[src/rtl/br_gen_prog.sv]
// Programmable baud-rate generator: loadable clock divisor -> oversample tick, OVS ticks -> bit tick.
// Optional fractional divisor is compiled in with `define BRG_FRAC_EN.
module br_gen_prog #(
  parameter int DIV_W   = 16,
  parameter int FRAC_W  = 4,
  parameter int OVS     = 16,
  parameter int DEF_DIV = 1,
  parameter int SYNC_PH = 8
) (
  input  logic              clk_i,
  input  logic              reset_i,
  input  logic              ce_i,
  input  logic [DIV_W-1:0]  div_i,
  input  logic [FRAC_W-1:0] frac_i,
  input  logic              load_i,
  input  logic              sync_i,
  output logic              ovs_o,
  output logic              baud_o
);

  localparam int PH_W = (OVS > 2) ? $clog2(OVS) : 1;

  logic [DIV_W-1:0] div_q, div_nxt, cnt_q, cnt_d, reload;
  logic [PH_W-1:0]  phase_q, phase_d;
  logic             ovs_q, ovs_d, baud_q, baud_d;

  // A divisor loaded this cycle already governs a reload happening this cycle.
  assign div_nxt = load_i ? ((div_i == '0) ? DIV_W'(1) : div_i) : div_q;

`ifdef BRG_FRAC_EN
  logic [FRAC_W-1:0] frac_q, frac_nxt, acc_q, acc_d;
  logic [FRAC_W:0]   acc_sum;

  assign frac_nxt = load_i ? frac_i : frac_q;
  assign acc_sum  = {1'b0, acc_q} + {1'b0, frac_nxt};
  // Carry out of the accumulator stretches the next period by one clock.
  assign reload   = acc_sum[FRAC_W] ? div_nxt : div_nxt - DIV_W'(1);
`else
  logic unused_frac;
  assign unused_frac = ^frac_i;
  assign reload      = div_nxt - DIV_W'(1);
`endif

  always_comb begin
    cnt_d   = cnt_q;
    phase_d = phase_q;
    ovs_d   = 1'b0;
    baud_d  = 1'b0;
`ifdef BRG_FRAC_EN
    acc_d   = acc_q;
`endif
    if (sync_i) begin
      cnt_d   = div_nxt - DIV_W'(1);
      phase_d = PH_W'(SYNC_PH);
`ifdef BRG_FRAC_EN
      acc_d   = '0;
`endif
    end else if (ce_i) begin
      if (cnt_q == '0) begin
        ovs_d = 1'b1;
        cnt_d = reload;
`ifdef BRG_FRAC_EN
        acc_d = acc_sum[FRAC_W-1:0];
`endif
        if (phase_q == PH_W'(OVS - 1)) begin
          phase_d = '0;
          baud_d  = 1'b1;
        end else begin
          phase_d = phase_q + PH_W'(1);
        end
      end else begin
        cnt_d = cnt_q - DIV_W'(1);
      end
    end
  end

  always_ff @(posedge clk_i) begin
    if (reset_i) begin
      div_q   <= DIV_W'(DEF_DIV);
      cnt_q   <= DIV_W'(DEF_DIV - 1);
      phase_q <= '0;
      ovs_q   <= 1'b0;
      baud_q  <= 1'b0;
`ifdef BRG_FRAC_EN
      frac_q  <= '0;
      acc_q   <= '0;
`endif
    end else begin
      div_q   <= div_nxt;
      cnt_q   <= cnt_d;
      phase_q <= phase_d;
      ovs_q   <= ovs_d;
      baud_q  <= baud_d;
`ifdef BRG_FRAC_EN
      frac_q  <= frac_nxt;
      acc_q   <= acc_d;
`endif
    end
  end

  assign ovs_o  = ovs_q;
  assign baud_o = baud_q;

endmodule

[config.mk]
export PLATFORM = asap7
export DESIGN_NAME = br_gen_prog
export DESIGN_NICKNAME = d
export VERILOG_FILES = /design/src/rtl/br_gen_prog.sv
export SDC_FILE = /design/constraint.sdc
export NUM_CORES = 1
export LEC_CHECK = 0
export BUFFER_PORTS_ARGS = -buffer_cell BUFx4_ASAP7_75t_R
export CORE_MARGIN = 1.5
export CORE_UTILIZATION = 53
export CORNER = TC
export DETAILED_ROUTE_END_ITERATION = 10
export GPL_TIMING_DRIVEN = 0
export PLACE_DENSITY = 0.89
export SLEW_MARGIN = 20
export SYNTH_ARGS = -nofsm -noshare
export SYNTH_HDL_FRONTEND = slang
export SYNTH_SLANG_ARGS = --single-unit
export TNS_END_PERCENT = 100
[constraint.sdc]
# times in ps, capacitances in fF
create_clock -name clk_i -period 390 [get_ports clk_i]
set_input_delay 117 -clock clk_i [delete_from_list [all_inputs] [get_ports clk_i]]
set_output_delay 117 -clock clk_i [all_outputs]
set_load 10 [all_outputs]
[asap7_excerpts/config.mk]
# Excerpt of asap7/config.mk
# The design's config.mk overrides what is set with ?=.
export DONT_USE_CELLS          = *x1p*_ASAP7* *xp*_ASAP7*
export DONT_USE_CELLS          += SDF* ICG*
export IO_PLACER_H             ?= M4
export IO_PLACER_V             ?= M5
export PLACE_DENSITY ?= 0.60
export MIN_ROUTING_LAYER       ?= M2
export MIN_CLK_ROUTING_LAYER   ?= M4
export MAX_ROUTING_LAYER       ?= M7
[asap7_excerpts/tech.lef]
# Excerpt of asap7/lef/asap7_tech_1x_201209.lef
LAYER M1
  TYPE ROUTING ;
  DIRECTION VERTICAL ;
  PITCH 0.036 ;
  WIDTH 0.018 ;
END M1
LAYER M2
  TYPE ROUTING ;
  DIRECTION HORIZONTAL ;
  WIDTH 0.018 ;
  PITCH 0.045 0.036 ;
END M2
LAYER M3
  TYPE ROUTING ;
  DIRECTION VERTICAL ;
  PITCH 0.036 ;
  WIDTH 0.018 ;
END M3
LAYER M4
  TYPE ROUTING ;
  DIRECTION HORIZONTAL ;
  PITCH 0.048 ;
  WIDTH 0.024 ;
END M4
LAYER M5
  TYPE ROUTING ;
  DIRECTION VERTICAL ;
  PITCH 0.048 ;
  WIDTH 0.024 ;
END M5
LAYER M6
  TYPE ROUTING ;
  DIRECTION HORIZONTAL ;
  PITCH 0.064 ;
  WIDTH 0.032 ;
END M6
LAYER M7
  TYPE ROUTING ;
  DIRECTION VERTICAL ;
  PITCH 0.064 ;
  WIDTH 0.032 ;
  TYPE ROUTING ;
  DIRECTION VERTICAL ;
END M7
# Excerpt of asap7/lef/asap7sc7p5t_28_R_1x_220121a.lef
SITE asap7sc7p5t
  CLASS CORE ;
  SIZE 0.054 BY 0.270 ;
END asap7sc7p5t
[asap7_excerpts/setRC.tcl]
# Excerpt of asap7/setRC.tcl
# kohm/um and fF/um, for estimates until the routed wires are extracted.
set_layer_rc -layer M2 -resistance 4.62311E-02 -capacitance 1.84542E-01
set_layer_rc -layer M3 -resistance 3.63251E-02 -capacitance 1.53955E-01
set_layer_rc -layer M4 -resistance 2.03083E-02 -capacitance 1.89434E-01
set_layer_rc -layer M5 -resistance 1.93005E-02 -capacitance 1.71593E-01
set_layer_rc -layer M6 -resistance 1.18619E-02 -capacitance 1.76146E-01
set_layer_rc -layer M7 -resistance 1.25311E-02 -capacitance 1.47030E-01
set_wire_rc -signal -resistance 3.23151E-02 -capacitance 1.73323E-01
set_wire_rc -clock -resistance 5.13971E-02 -capacitance 1.44549E-01
[asap7_excerpts/cells.lib]
/* An excerpt, not the whole library; the values are those that the flow read. It holds, for a
   selection of cell families, the type with the most instances after synthesis. Some cells of the
   worst setup path after synthesis are included. Delay tables are given for some arcs of that path,
   cut to the rows and columns near its slews and loads. Where several tables fit an arc's edges,
   the slowest sets its delay; tables that set no delay on this path are left out. The other tables
   are samples, cut to their first index points. All files have the units and conditions of the
   first. Everything else is left out. */
/* asap7/lib/NLDM/asap7sc7p5t_AO_RVT_TT_nldm_211120.lib.gz */
library (asap7sc7p5t_AO_RVT_TT_nldm_211120) {
  delay_model : table_lookup;
  capacitive_load_unit (1,ff);
  leakage_power_unit : "1pW";
  time_unit : "1ps";
  voltage_unit : "1V";
  nom_temperature : 25;
  nom_voltage : 0.7;
  operating_conditions (PVT_0P7V_25C) {
    process : 1;
    temperature : 25;
    voltage : 0.7;
  }
  lu_table_template (delay_template_7x7_x1) {
    variable_1 : input_net_transition;
    variable_2 : total_output_net_capacitance;
  }
  cell (AOI211x1_ASAP7_75t_R) {
    area : 0.17496;
    pin (Y) {
      direction : output;
      function : "(!A1 * !B * !C) + (!A2 * !B * !C)";
      timing () {
        related_pin : "B";
        timing_sense : negative_unate;
        timing_type : combinational;
        when : "(!A1 * A2 * !C)";
        cell_rise (delay_template_7x7_x1) {
          index_1 ("5, 10, 20");
          index_2 ("0.72, 1.44");
          values ( \
            "12.9564, 17.1978", \
            "14.2052, 18.4741", \
            "16.6929, 21.0094" \
          );
        }
      }
    }
    pin (A1) {
      direction : input;
      capacitance : 0.821352;
    }
    pin (A2) {
      direction : input;
      capacitance : 0.905058;
    }
    pin (B) {
      direction : input;
      capacitance : 0.880672;
    }
    pin (C) {
      direction : input;
      capacitance : 0.96419;
    }
  }
}
/* asap7/lib/NLDM/asap7sc7p5t_OA_RVT_TT_nldm_211120.lib.gz */
library (asap7sc7p5t_OA_RVT_TT_nldm_211120) {
  lu_table_template (delay_template_7x7_x1) {
    variable_1 : input_net_transition;
    variable_2 : total_output_net_capacitance;
  }
  power_lut_template (power_template_7x7_x1) {
    variable_1 : input_transition_time;
    variable_2 : total_output_net_capacitance;
  }
  cell (OA211x2_ASAP7_75t_R) {
    area : 0.11664;
    pin (Y) {
      direction : output;
      function : "(A1 * B * C) + (A2 * B * C)";
      timing () {
        related_pin : "A2";
        timing_sense : positive_unate;
        timing_type : combinational;
        cell_fall (delay_template_7x7_x1) {
          index_1 ("5, 10, 20, 40");
          index_2 ("1.44, 2.88, 5.76, 11.52");
          values ( \
            "31.5578, 35.5282, 41.8861, 52.5695", \
            "32.887, 36.8456, 43.1907, 53.945", \
            "35.7935, 39.7477, 46.1009, 56.8596", \
            "42.454, 46.3592, 52.7151, 63.1819" \
          );
        }
      }
    }
    pin (A1) {
      direction : input;
      capacitance : 0.488092;
    }
    pin (A2) {
      direction : input;
      capacitance : 0.516908;
    }
    pin (B) {
      direction : input;
      capacitance : 0.393812;
    }
    pin (C) {
      direction : input;
      capacitance : 0.404454;
    }
  }
  cell (OA21x2_ASAP7_75t_R) {
    area : 0.10206;
    leakage_power () {
      value : 177.822;
    }
    pin (Y) {
      direction : output;
      function : "(A1 * B) + (A2 * B)";
      internal_power () {
        related_pin : "B";
        when : "(!A1 * A2)";
        rise_power (power_template_7x7_x1) {
          index_1 ("5, 10, 20");
          index_2 ("1.44, 2.88");
          values ( \
            "0.171632, 0.179926", \
            "0.167973, 0.176017", \
            "0.163838, 0.167562" \
          );
        }
      }
    }
    pin (A1) {
      direction : input;
      capacitance : 0.554684;
    }
    pin (A2) {
      direction : input;
      capacitance : 0.584891;
    }
    pin (B) {
      direction : input;
      capacitance : 0.572654;
    }
  }
}
/* asap7/lib/NLDM/asap7sc7p5t_SEQ_RVT_TT_nldm_220123.lib */
library (asap7sc7p5t_SEQ_RVT_TT_nldm_220123) {
  power_lut_template (passive_power_template_7x1) {
    variable_1 : input_transition_time;
  }
  cell (DFFHQNx1_ASAP7_75t_R) {
    area : 0.2916;
    leakage_power () {
      value : 229.737;
    }
    pin (QN) {
      direction : output;
      function : "IQN";
    }
    pin (CLK) {
      direction : input;
      capacitance : 0.474736;
      internal_power () {
        when : "(!D * !QN)";
        fall_power (passive_power_template_7x1) {
          index_1 ("5, 10");
          values ( \
            "0.573837, 0.570405" \
          );
        }
      }
    }
    pin (D) {
      direction : input;
      capacitance : 0.558822;
    }
    ff (IQN,IQNN) {
      clocked_on : "CLK";
      next_state : "!D";
    }
  }
}
/* asap7/lib/NLDM/asap7sc7p5t_SIMPLE_RVT_TT_nldm_211120.lib.gz */
library (asap7sc7p5t_SIMPLE_RVT_TT_nldm_211120) {
  lu_table_template (delay_template_7x7_x1) {
    variable_1 : input_net_transition;
    variable_2 : total_output_net_capacitance;
  }
  cell (AND3x2_ASAP7_75t_R) {
    area : 0.10206;
    pin (Y) {
      direction : output;
      function : "(A * B * C)";
      timing () {
        related_pin : "B";
        timing_sense : positive_unate;
        timing_type : combinational;
        cell_fall (delay_template_7x7_x1) {
          index_1 ("10, 20");
          index_2 ("1.44, 2.88");
          values ( \
            "18.847, 21.6752", \
            "22.4304, 25.3431" \
          );
        }
      }
    }
    pin (A) {
      direction : input;
      capacitance : 0.590458;
    }
    pin (B) {
      direction : input;
      capacitance : 0.550805;
    }
    pin (C) {
      direction : input;
      capacitance : 0.584114;
    }
  }
  cell (NOR2x1_ASAP7_75t_R) {
    area : 0.08748;
    leakage_power () {
      value : 82.0628;
    }
    pin (Y) {
      direction : output;
      function : "(!A * !B)";
    }
    pin (A) {
      direction : input;
      capacitance : 1.00136;
    }
    pin (B) {
      direction : input;
      capacitance : 1.01718;
    }
  }
  cell (OR4x1_ASAP7_75t_R) {
    area : 0.10206;
    pin (Y) {
      direction : output;
      function : "(A) + (B) + (C) + (D)";
      timing () {
        related_pin : "D";
        timing_sense : positive_unate;
        timing_type : combinational;
        cell_fall (delay_template_7x7_x1) {
          index_1 ("5, 10");
          index_2 ("0.72, 1.44, 2.88");
          values ( \
            "36.674, 40.7448, 47.3437", \
            "37.6846, 41.7428, 48.3407" \
          );
        }
      }
    }
    pin (A) {
      direction : input;
      capacitance : 0.596175;
    }
    pin (B) {
      direction : input;
      capacitance : 0.551855;
    }
    pin (C) {
      direction : input;
      capacitance : 0.547777;
    }
    pin (D) {
      direction : input;
      capacitance : 0.567232;
    }
  }
}
Word-level counts from Yosys, hierarchy flattened:

Index checks and enable logic that the tools add are counted.

* register bits: 38
* logic and storage cells: 32
* output and inout bits: 2
* input bits: 25

* reduce and logical (&&, ||, !) cells: 9
* bitwise logic cells: 2
* $add $sub $neg: 3
* mux-type cells: 11
* equality and inequality tests: 1

Operators with widths (count)
* 2-to-1 mux 16 bit: 5
* logical NOT 16 bit: 2
* subtractor 16 x 1 -> 16 bit, second input constant: 2
* 2-to-1 mux 4 bit: 4
* adder 4 x 1 -> 4 bit, second input constant: 1
* equality test 4 bit, second input constant: 1
* AND reduction 2 bit: 2
* nonzero test 2 bit: 2
* OR reduction 4 bit: 1
* OR reduction 3 bit: 1
* 2-to-1 mux 1 bit: 2
* inverter 1 bit: 2
* OR reduction 2 bit: 1

Logic depth before layout (Yosys ltp):

* depth in word-level cells: 7
* depth in mapped cells: 10
* mapped depth without buffers: 8

Least setup slack after synthesis:

No wires, ideal clock.

* path type: input -> register
* from: input port div_i[6]
* to: register cnt_q[11]
* arrival: 384.9 ps
* required time: 368.7 ps
* stages on the path: 9
* library setup time: 21.3 ps
* path buffers: 1
* path slack: -16.2 ps
* path through: OR4x1 > OR5x1 > OA211x2 > OA211x2 > BUFx6f > AND3x2 > XOR2x1 > OA211x2 > AOI211x1

* longest elaborated chain between the ends: 7

Ends and longest elaborated chain
* start, declared: line 13 `input logic [DIV_W-1:0] div_i,`
* logical NOT 16 bit: line 28 `assign div_nxt = load_i ? ((div_i == '0) ? DIV_W'(1) : div_i) : div_q;`
* 2-to-1 mux 16 bit (*) (2 in series): line 28
* subtractor 16 x 1 -> 16 bit (*): line 41, 53
* 2-to-1 mux 16 bit: line 59 `if (cnt_q == '0) begin`
* 2-to-1 mux 16 bit: line 58 `end else if (ce_i) begin`
* 2-to-1 mux 16 bit (*): line 52 `if (sync_i) begin`
* end signal, assigned: line 80 `cnt_q <= DIV_W'(DEF_DIV - 1);`
* end signal, assigned: line 90 `cnt_q <= cnt_d;`
* end, declared: line 23 `logic [DIV_W-1:0] div_q, div_nxt, cnt_q, cnt_d, reload;`

Mark *: on every way between the ends. The rest lies on a longest branch, timed or not. The select of a mux whose other input is x is not followed.
A chain may end at the register's enable or synchronous reset.

Worst setup path after layout:

* from: input port load_i
* to: register cnt_q[15]

* longest elaborated chain between the ends: 5

Ends and longest elaborated chain
* start, declared: line 15 `input logic load_i,`
* 2-to-1 mux 16 bit (*): line 28
* subtractor 16 x 1 -> 16 bit (*): line 41, 53
* 2-to-1 mux 16 bit: line 59
* 2-to-1 mux 16 bit: line 58
* 2-to-1 mux 16 bit (*): line 52

Marked as above.

Cells and area after synthesis, for the excerpt's cell types:

Cells by type
* DFFHQNx1: count 38, area 11.081 um^2
* NOR2x1: count 24, area 2.100 um^2
* OA21x2: count 22, area 2.245 um^2
* OA211x2: count 12, area 1.400 um^2
* OR4x1: count 6, area 0.612 um^2
* AOI211x1: count 4, area 0.700 um^2
* AND3x2: count 2, area 0.204 um^2
* types not in the excerpt (31): count 149, area 15.513 um^2
* total: count 257, area 33.855 um^2

Slew, load and delay along the worst setup path after synthesis:

No wires, ideal clock.

* path type: input -> register
* input arrival: 117.0 ps

Arcs
* OR4x1: arc D->Y, edge in and out fall->fall, input transition 0.0 ps, fanout 1, load 0.51 fF, arc delay 34.4 ps
* OR5x1: arc E->Y, edge in and out fall->fall, input transition 12.5 ps, fanout 1, load 0.52 fF, arc delay 45.7 ps
* OA211x2: arc A2->Y, edge in and out fall->fall, input transition 14.7 ps, fanout 5, load 3.62 fF, arc delay 39.8 ps
* OA211x2: arc A2->Y, edge in and out fall->fall, input transition 22.9 ps, fanout 1, load 1.20 fF, arc delay 36.1 ps
* BUFx6f: arc A->Y, edge in and out fall->fall, input transition 14.8 ps, fanout 10, load 6.16 fF, arc delay 21.9 ps
* AND3x2: arc B->Y, edge in and out fall->fall, input transition 11.8 ps, fanout 2, load 2.02 fF, arc delay 20.6 ps
* XOR2x1: arc B->Y, edge in and out fall->fall, input transition 11.0 ps, fanout 1, load 0.52 fF, arc delay 23.2 ps
* OA211x2: arc A2->Y, edge in and out fall->fall, input transition 11.7 ps, fanout 1, load 0.88 fF, arc delay 31.8 ps
* AOI211x1: arc B->Y, edge in and out fall->rise, input transition 13.7 ps, fanout 1, load 0.56 fF, arc delay 14.2 ps

* arrival: 384.9 ps
* required time: 368.7 ps
* path slack: -16.2 ps

==> metrics.md <==
| Metric | Value |
|---|---|
| Outcome | finished, final reports clean |
| Post-CTS Setup Repair Bufs | 0 |
| WP data required | 432 ps |
| Clock root buffer master | BUFx2 |
| Mapped Avg Cell Area | about 0.13 sq um |
| Clock Pin Slew Worst Setup and Hold Paths | about 38 ps |
| Main combinational cell family by area after synthesis | simple AND/OR/NAND/NOR gates |
| Post-route ant nets | 0 |
| Hpwl dp | 465 um |
| Pleak | 0.0322 uW |
| Die ar. | 121 sq um |
| Sequential share of the synthesized area | between 30 and 40% |
| Port buffer count | 20 |
| Via count | around 2.3k |
| Final hold vios | 0 |
| Slew Viols, Final | 0 |
| CP Buf/Inv Count | 3 |
| Maximum fanout along the worst path | 10 |
| Distinct cells, synth | 38 |
| Initial Util | a little over half |
| # rows | 29 |
| RSZ-0062 raised after global routing | no |
| Largest net degree at the start of global routing | 13 |
| HP Class | reg -> reg |
| Max Clk Rate | ~2.6 GHz |
| H-tree levels | 2 |
| Post-synth ARST share | 0% |
| Startpoint Class | input port |
| CP cell instances | BUFx4 > BUFx3 > BUFx6f > OA21x2 > AND4x1 > AND3x1 > AND3x4 > AND3x1 > XNOR2x1 > AO33x2 |
| Num Clock Sinks | 38 |
| CTS tree | done |
| Layout Skew | 6.17 ps |
| Post-route minimum period | around 380 ps |
| TNS Setup | 0 ps |
| Post-synthesis adder-cell area fraction | 0% |
| # setup viols final | 0 |
| Wl on M2 | roughly 240 um |
| Die height | approximately 11 um |
| Sw frac | 28.3% |
| CTS max path bufs | 2 |
| Area share of the leading cell type in the synthesized netlist | about a third |
| P_int | 230 uW |
| YS warnings | 1 |
| Flop pwr share | about two fifths |
| # IOs | 27 |
| Worst-Margin Slew | around 60 ps |
| Top_reg_cell synth | DFFHQNx1 |
| Slew Limit Headroom | between 80% and 90% |
| Worst Setup End Kind | flip-flop |
| Pre-antenna DRT Iters | 4 |
| M3 WL | between 200 and 300 um |
| Crit-path max cell delay | 39 ps |
| Post-synthesis compound-gate area fraction | roughly 22% |
| Post-Syn Area | about 34 sq um |
| Post-Synthesis Net Count | ~280 |
| Core Area | around 62 sq um |
| Vias in the first global route | 2259 |
| Total wire length | about 600 um |
| Fin crit share | 97.4% |
| Combinational fraction of design power | about 29% |
| Top cells by area, synth | DFFHQNx1, OA21x2, NOR2x1 |
| Final #Nets | slightly above 300 |
| CP max-delay cell | AND4x1 |
| P per Cell Area | ~8300 nW/um^2 |
| Post-CTS resize count | 0 |
| Simple-Gate Fraction of Synth Area | between 20% and 30% |
| Post-synthesis xor/xnor area fraction | 9.26% |
| Cell taking the most area after synthesis | DFFHQNx1 |
| Drt wl/cell | 1.73 um |
| Register bit total from synthesis | 38 |
| Share of cells above drive strength 1 | about 40% |
| CP top delay family | simple AND/OR/NAND/NOR gates |
| Psw | between 90 and 100 uW |
| WL M4 | approximately 64 um |
| DR DRC count | 0 |
| Die Wd | about 11 um |
| Number of diodes | 0 |
| Min Hold Slack | around 63 ps |
| Clock latency on the worst-skew pair | roughly 55 ps |
| CTS Hold Bufs | 0 |
| Critical path data arrival time | between 400 and 500 ps |
| Number of max-cap violations | 0 |
| Placer Congestion | 0.546 |
| Top cell by count, worst path | AND3x1 |
| Post-Syn Instances | around 260 |
| First-pass GRT wire length | approximately 990 um |
| Power share of the clock group | just under 30% |
| Total global-route track usage | roughly 6% |
| Synth-to-layout area growth | 14.6% |
| Kind of critical path | in -> reg |
| Vias per cell | 6.76 |
| Initial DRC count | 47 |
| Global route overflow | 0 |
| CTS Buf Count | 5 |
| VDD IR max | around 0.0019 V |
==> through the flow <==
step | cells | power, uW | area, sq um | util (%) | setup WS (ps)
floorplan | 257 | 218 | 34.0 | - | -12.4
global placement | 335 | 230 | 37.7 | 60.6 | -47.8
detailed placement | 335 | 231 | 37.7 | 60.6 | -51.1
CTS | 343 | 321 | 38.8 | 62.4 | 11.0
global route | 343 | 329 | 38.8 | 62.4 | 3.35
finish | 343 | 321 | 38.8 | 62.4 | 10.2
==> kinds of logic (layout without fill, tap and decap cells) <==
| kind of cell | after synthesis | in the layout |
|---|---|---|
| XOR/XNOR | 19 | 19 |
| buffers and inverters | 28 | 56 |
| AO/OA/AOI/OAI | 68 | 68 |
| flip-flops | 38 | 38 |
| AND/OR/NAND/NOR | 104 | 104 |
==> layout make-up <==
cell class / count / area, sq um
plain buffers: 14 / 1.44
clock buffers: 8 / 1.12
fillers: 308 / 23.3
inverters: 14 / 0.612
multi-input cells: 191 / 20.8
flip-flops and latches: 38 / 11.1
well taps: 58 / 1.69
repair buffers: 20 / 2.04
==> placed cells by master, fill, tap and decap left out, types with 2 or more instances in the layout <==
cell       n
BUFx4f     5
OR3x1      5
OA211x2   12
OR2x2      7
OA21x2    22
AND4x1     5
OR4x1      6
BUFx3      3
AOI211x1   4
NOR2x1    24
XNOR2x1    5
BUFx4     22
XNOR2x2    5
OAI22x1    2
DFFHQNx1  38
AO21x1    17
AND4x2     4
INVx1     14
BUFx6f     2
BUFx2      8
AND2x2    11
NAND2x1   21
AND3x1    13
XOR2x2     8
AND5x1     2
AND5x2     2
AOI21x1    4
==> worst paths after layout <==
check,from,to,slack [ps],cells after the start
max,load_i,cnt_q[15],10,10
min,phase_q[3],baud_o,63,2
max reg2reg,cnt_q[2],cnt_q[4],19,8
min reg2reg,phase_q[3],baud_o,63,2
==> power groups by stage <==
stage | Sequential (uW) | Combinational, uW | Clock [uW]
CTS | 135 | 92.1 | 94.5
finish | 135 | 92.3 | 94.0
detailed placement | 140 | 91.7 | 0
global route | 135 | 96.4 | 97.2
global placement | 140 | 90.8 | 0
floorplan | 139 | 79.0 | 0
==> metal layers <==
layer | up-vias | part of all wire, % | GRT usage (%)
M3 | 119 | 47 | 12.5
M1 | 951 | - | -
M5 | 0 | 1.7 | 1.12
M7 | - | 0 | 0
M4 | 13 | 11 | 2.46
M6 | 0 | 0 | 0
M2 | 1236 | 40 | 13.5
==> flip-flops by register name, indices dropped and copies added (netlist names) <==
name and cells:
div_q 16, ovs_o 1, cnt_q 16, baud_o 1, phase_q 4
==> worst register-to-register path, delay by kind of cell (launching register included) <==
kind | cells | stage delay [ps]
flops | 1 | 77
buf+inv | 1 | 35
compound gates | 2 | 41
simple gates | 5 | 209
==> cells in the mapped netlist (3+ instances only) <==
cell and n:
AOI21x1 4, AO21x1 17, NAND2x1 21, AND4x1 5, BUFx3 3, XNOR2x1 5, OR4x1 6, DFFHQNx1 38
XNOR2x2 5, AND2x2 11, INVx1 14, BUFx4f 4, XOR2x2 8, AOI211x1 4, AND4x2 4, AND3x1 13
BUFx2 3, OA21x2 22, OR2x2 7, OR3x1 5, OA211x2 12, NOR2x1 24
Note: power is estimated with default switching activity, not from simulation.
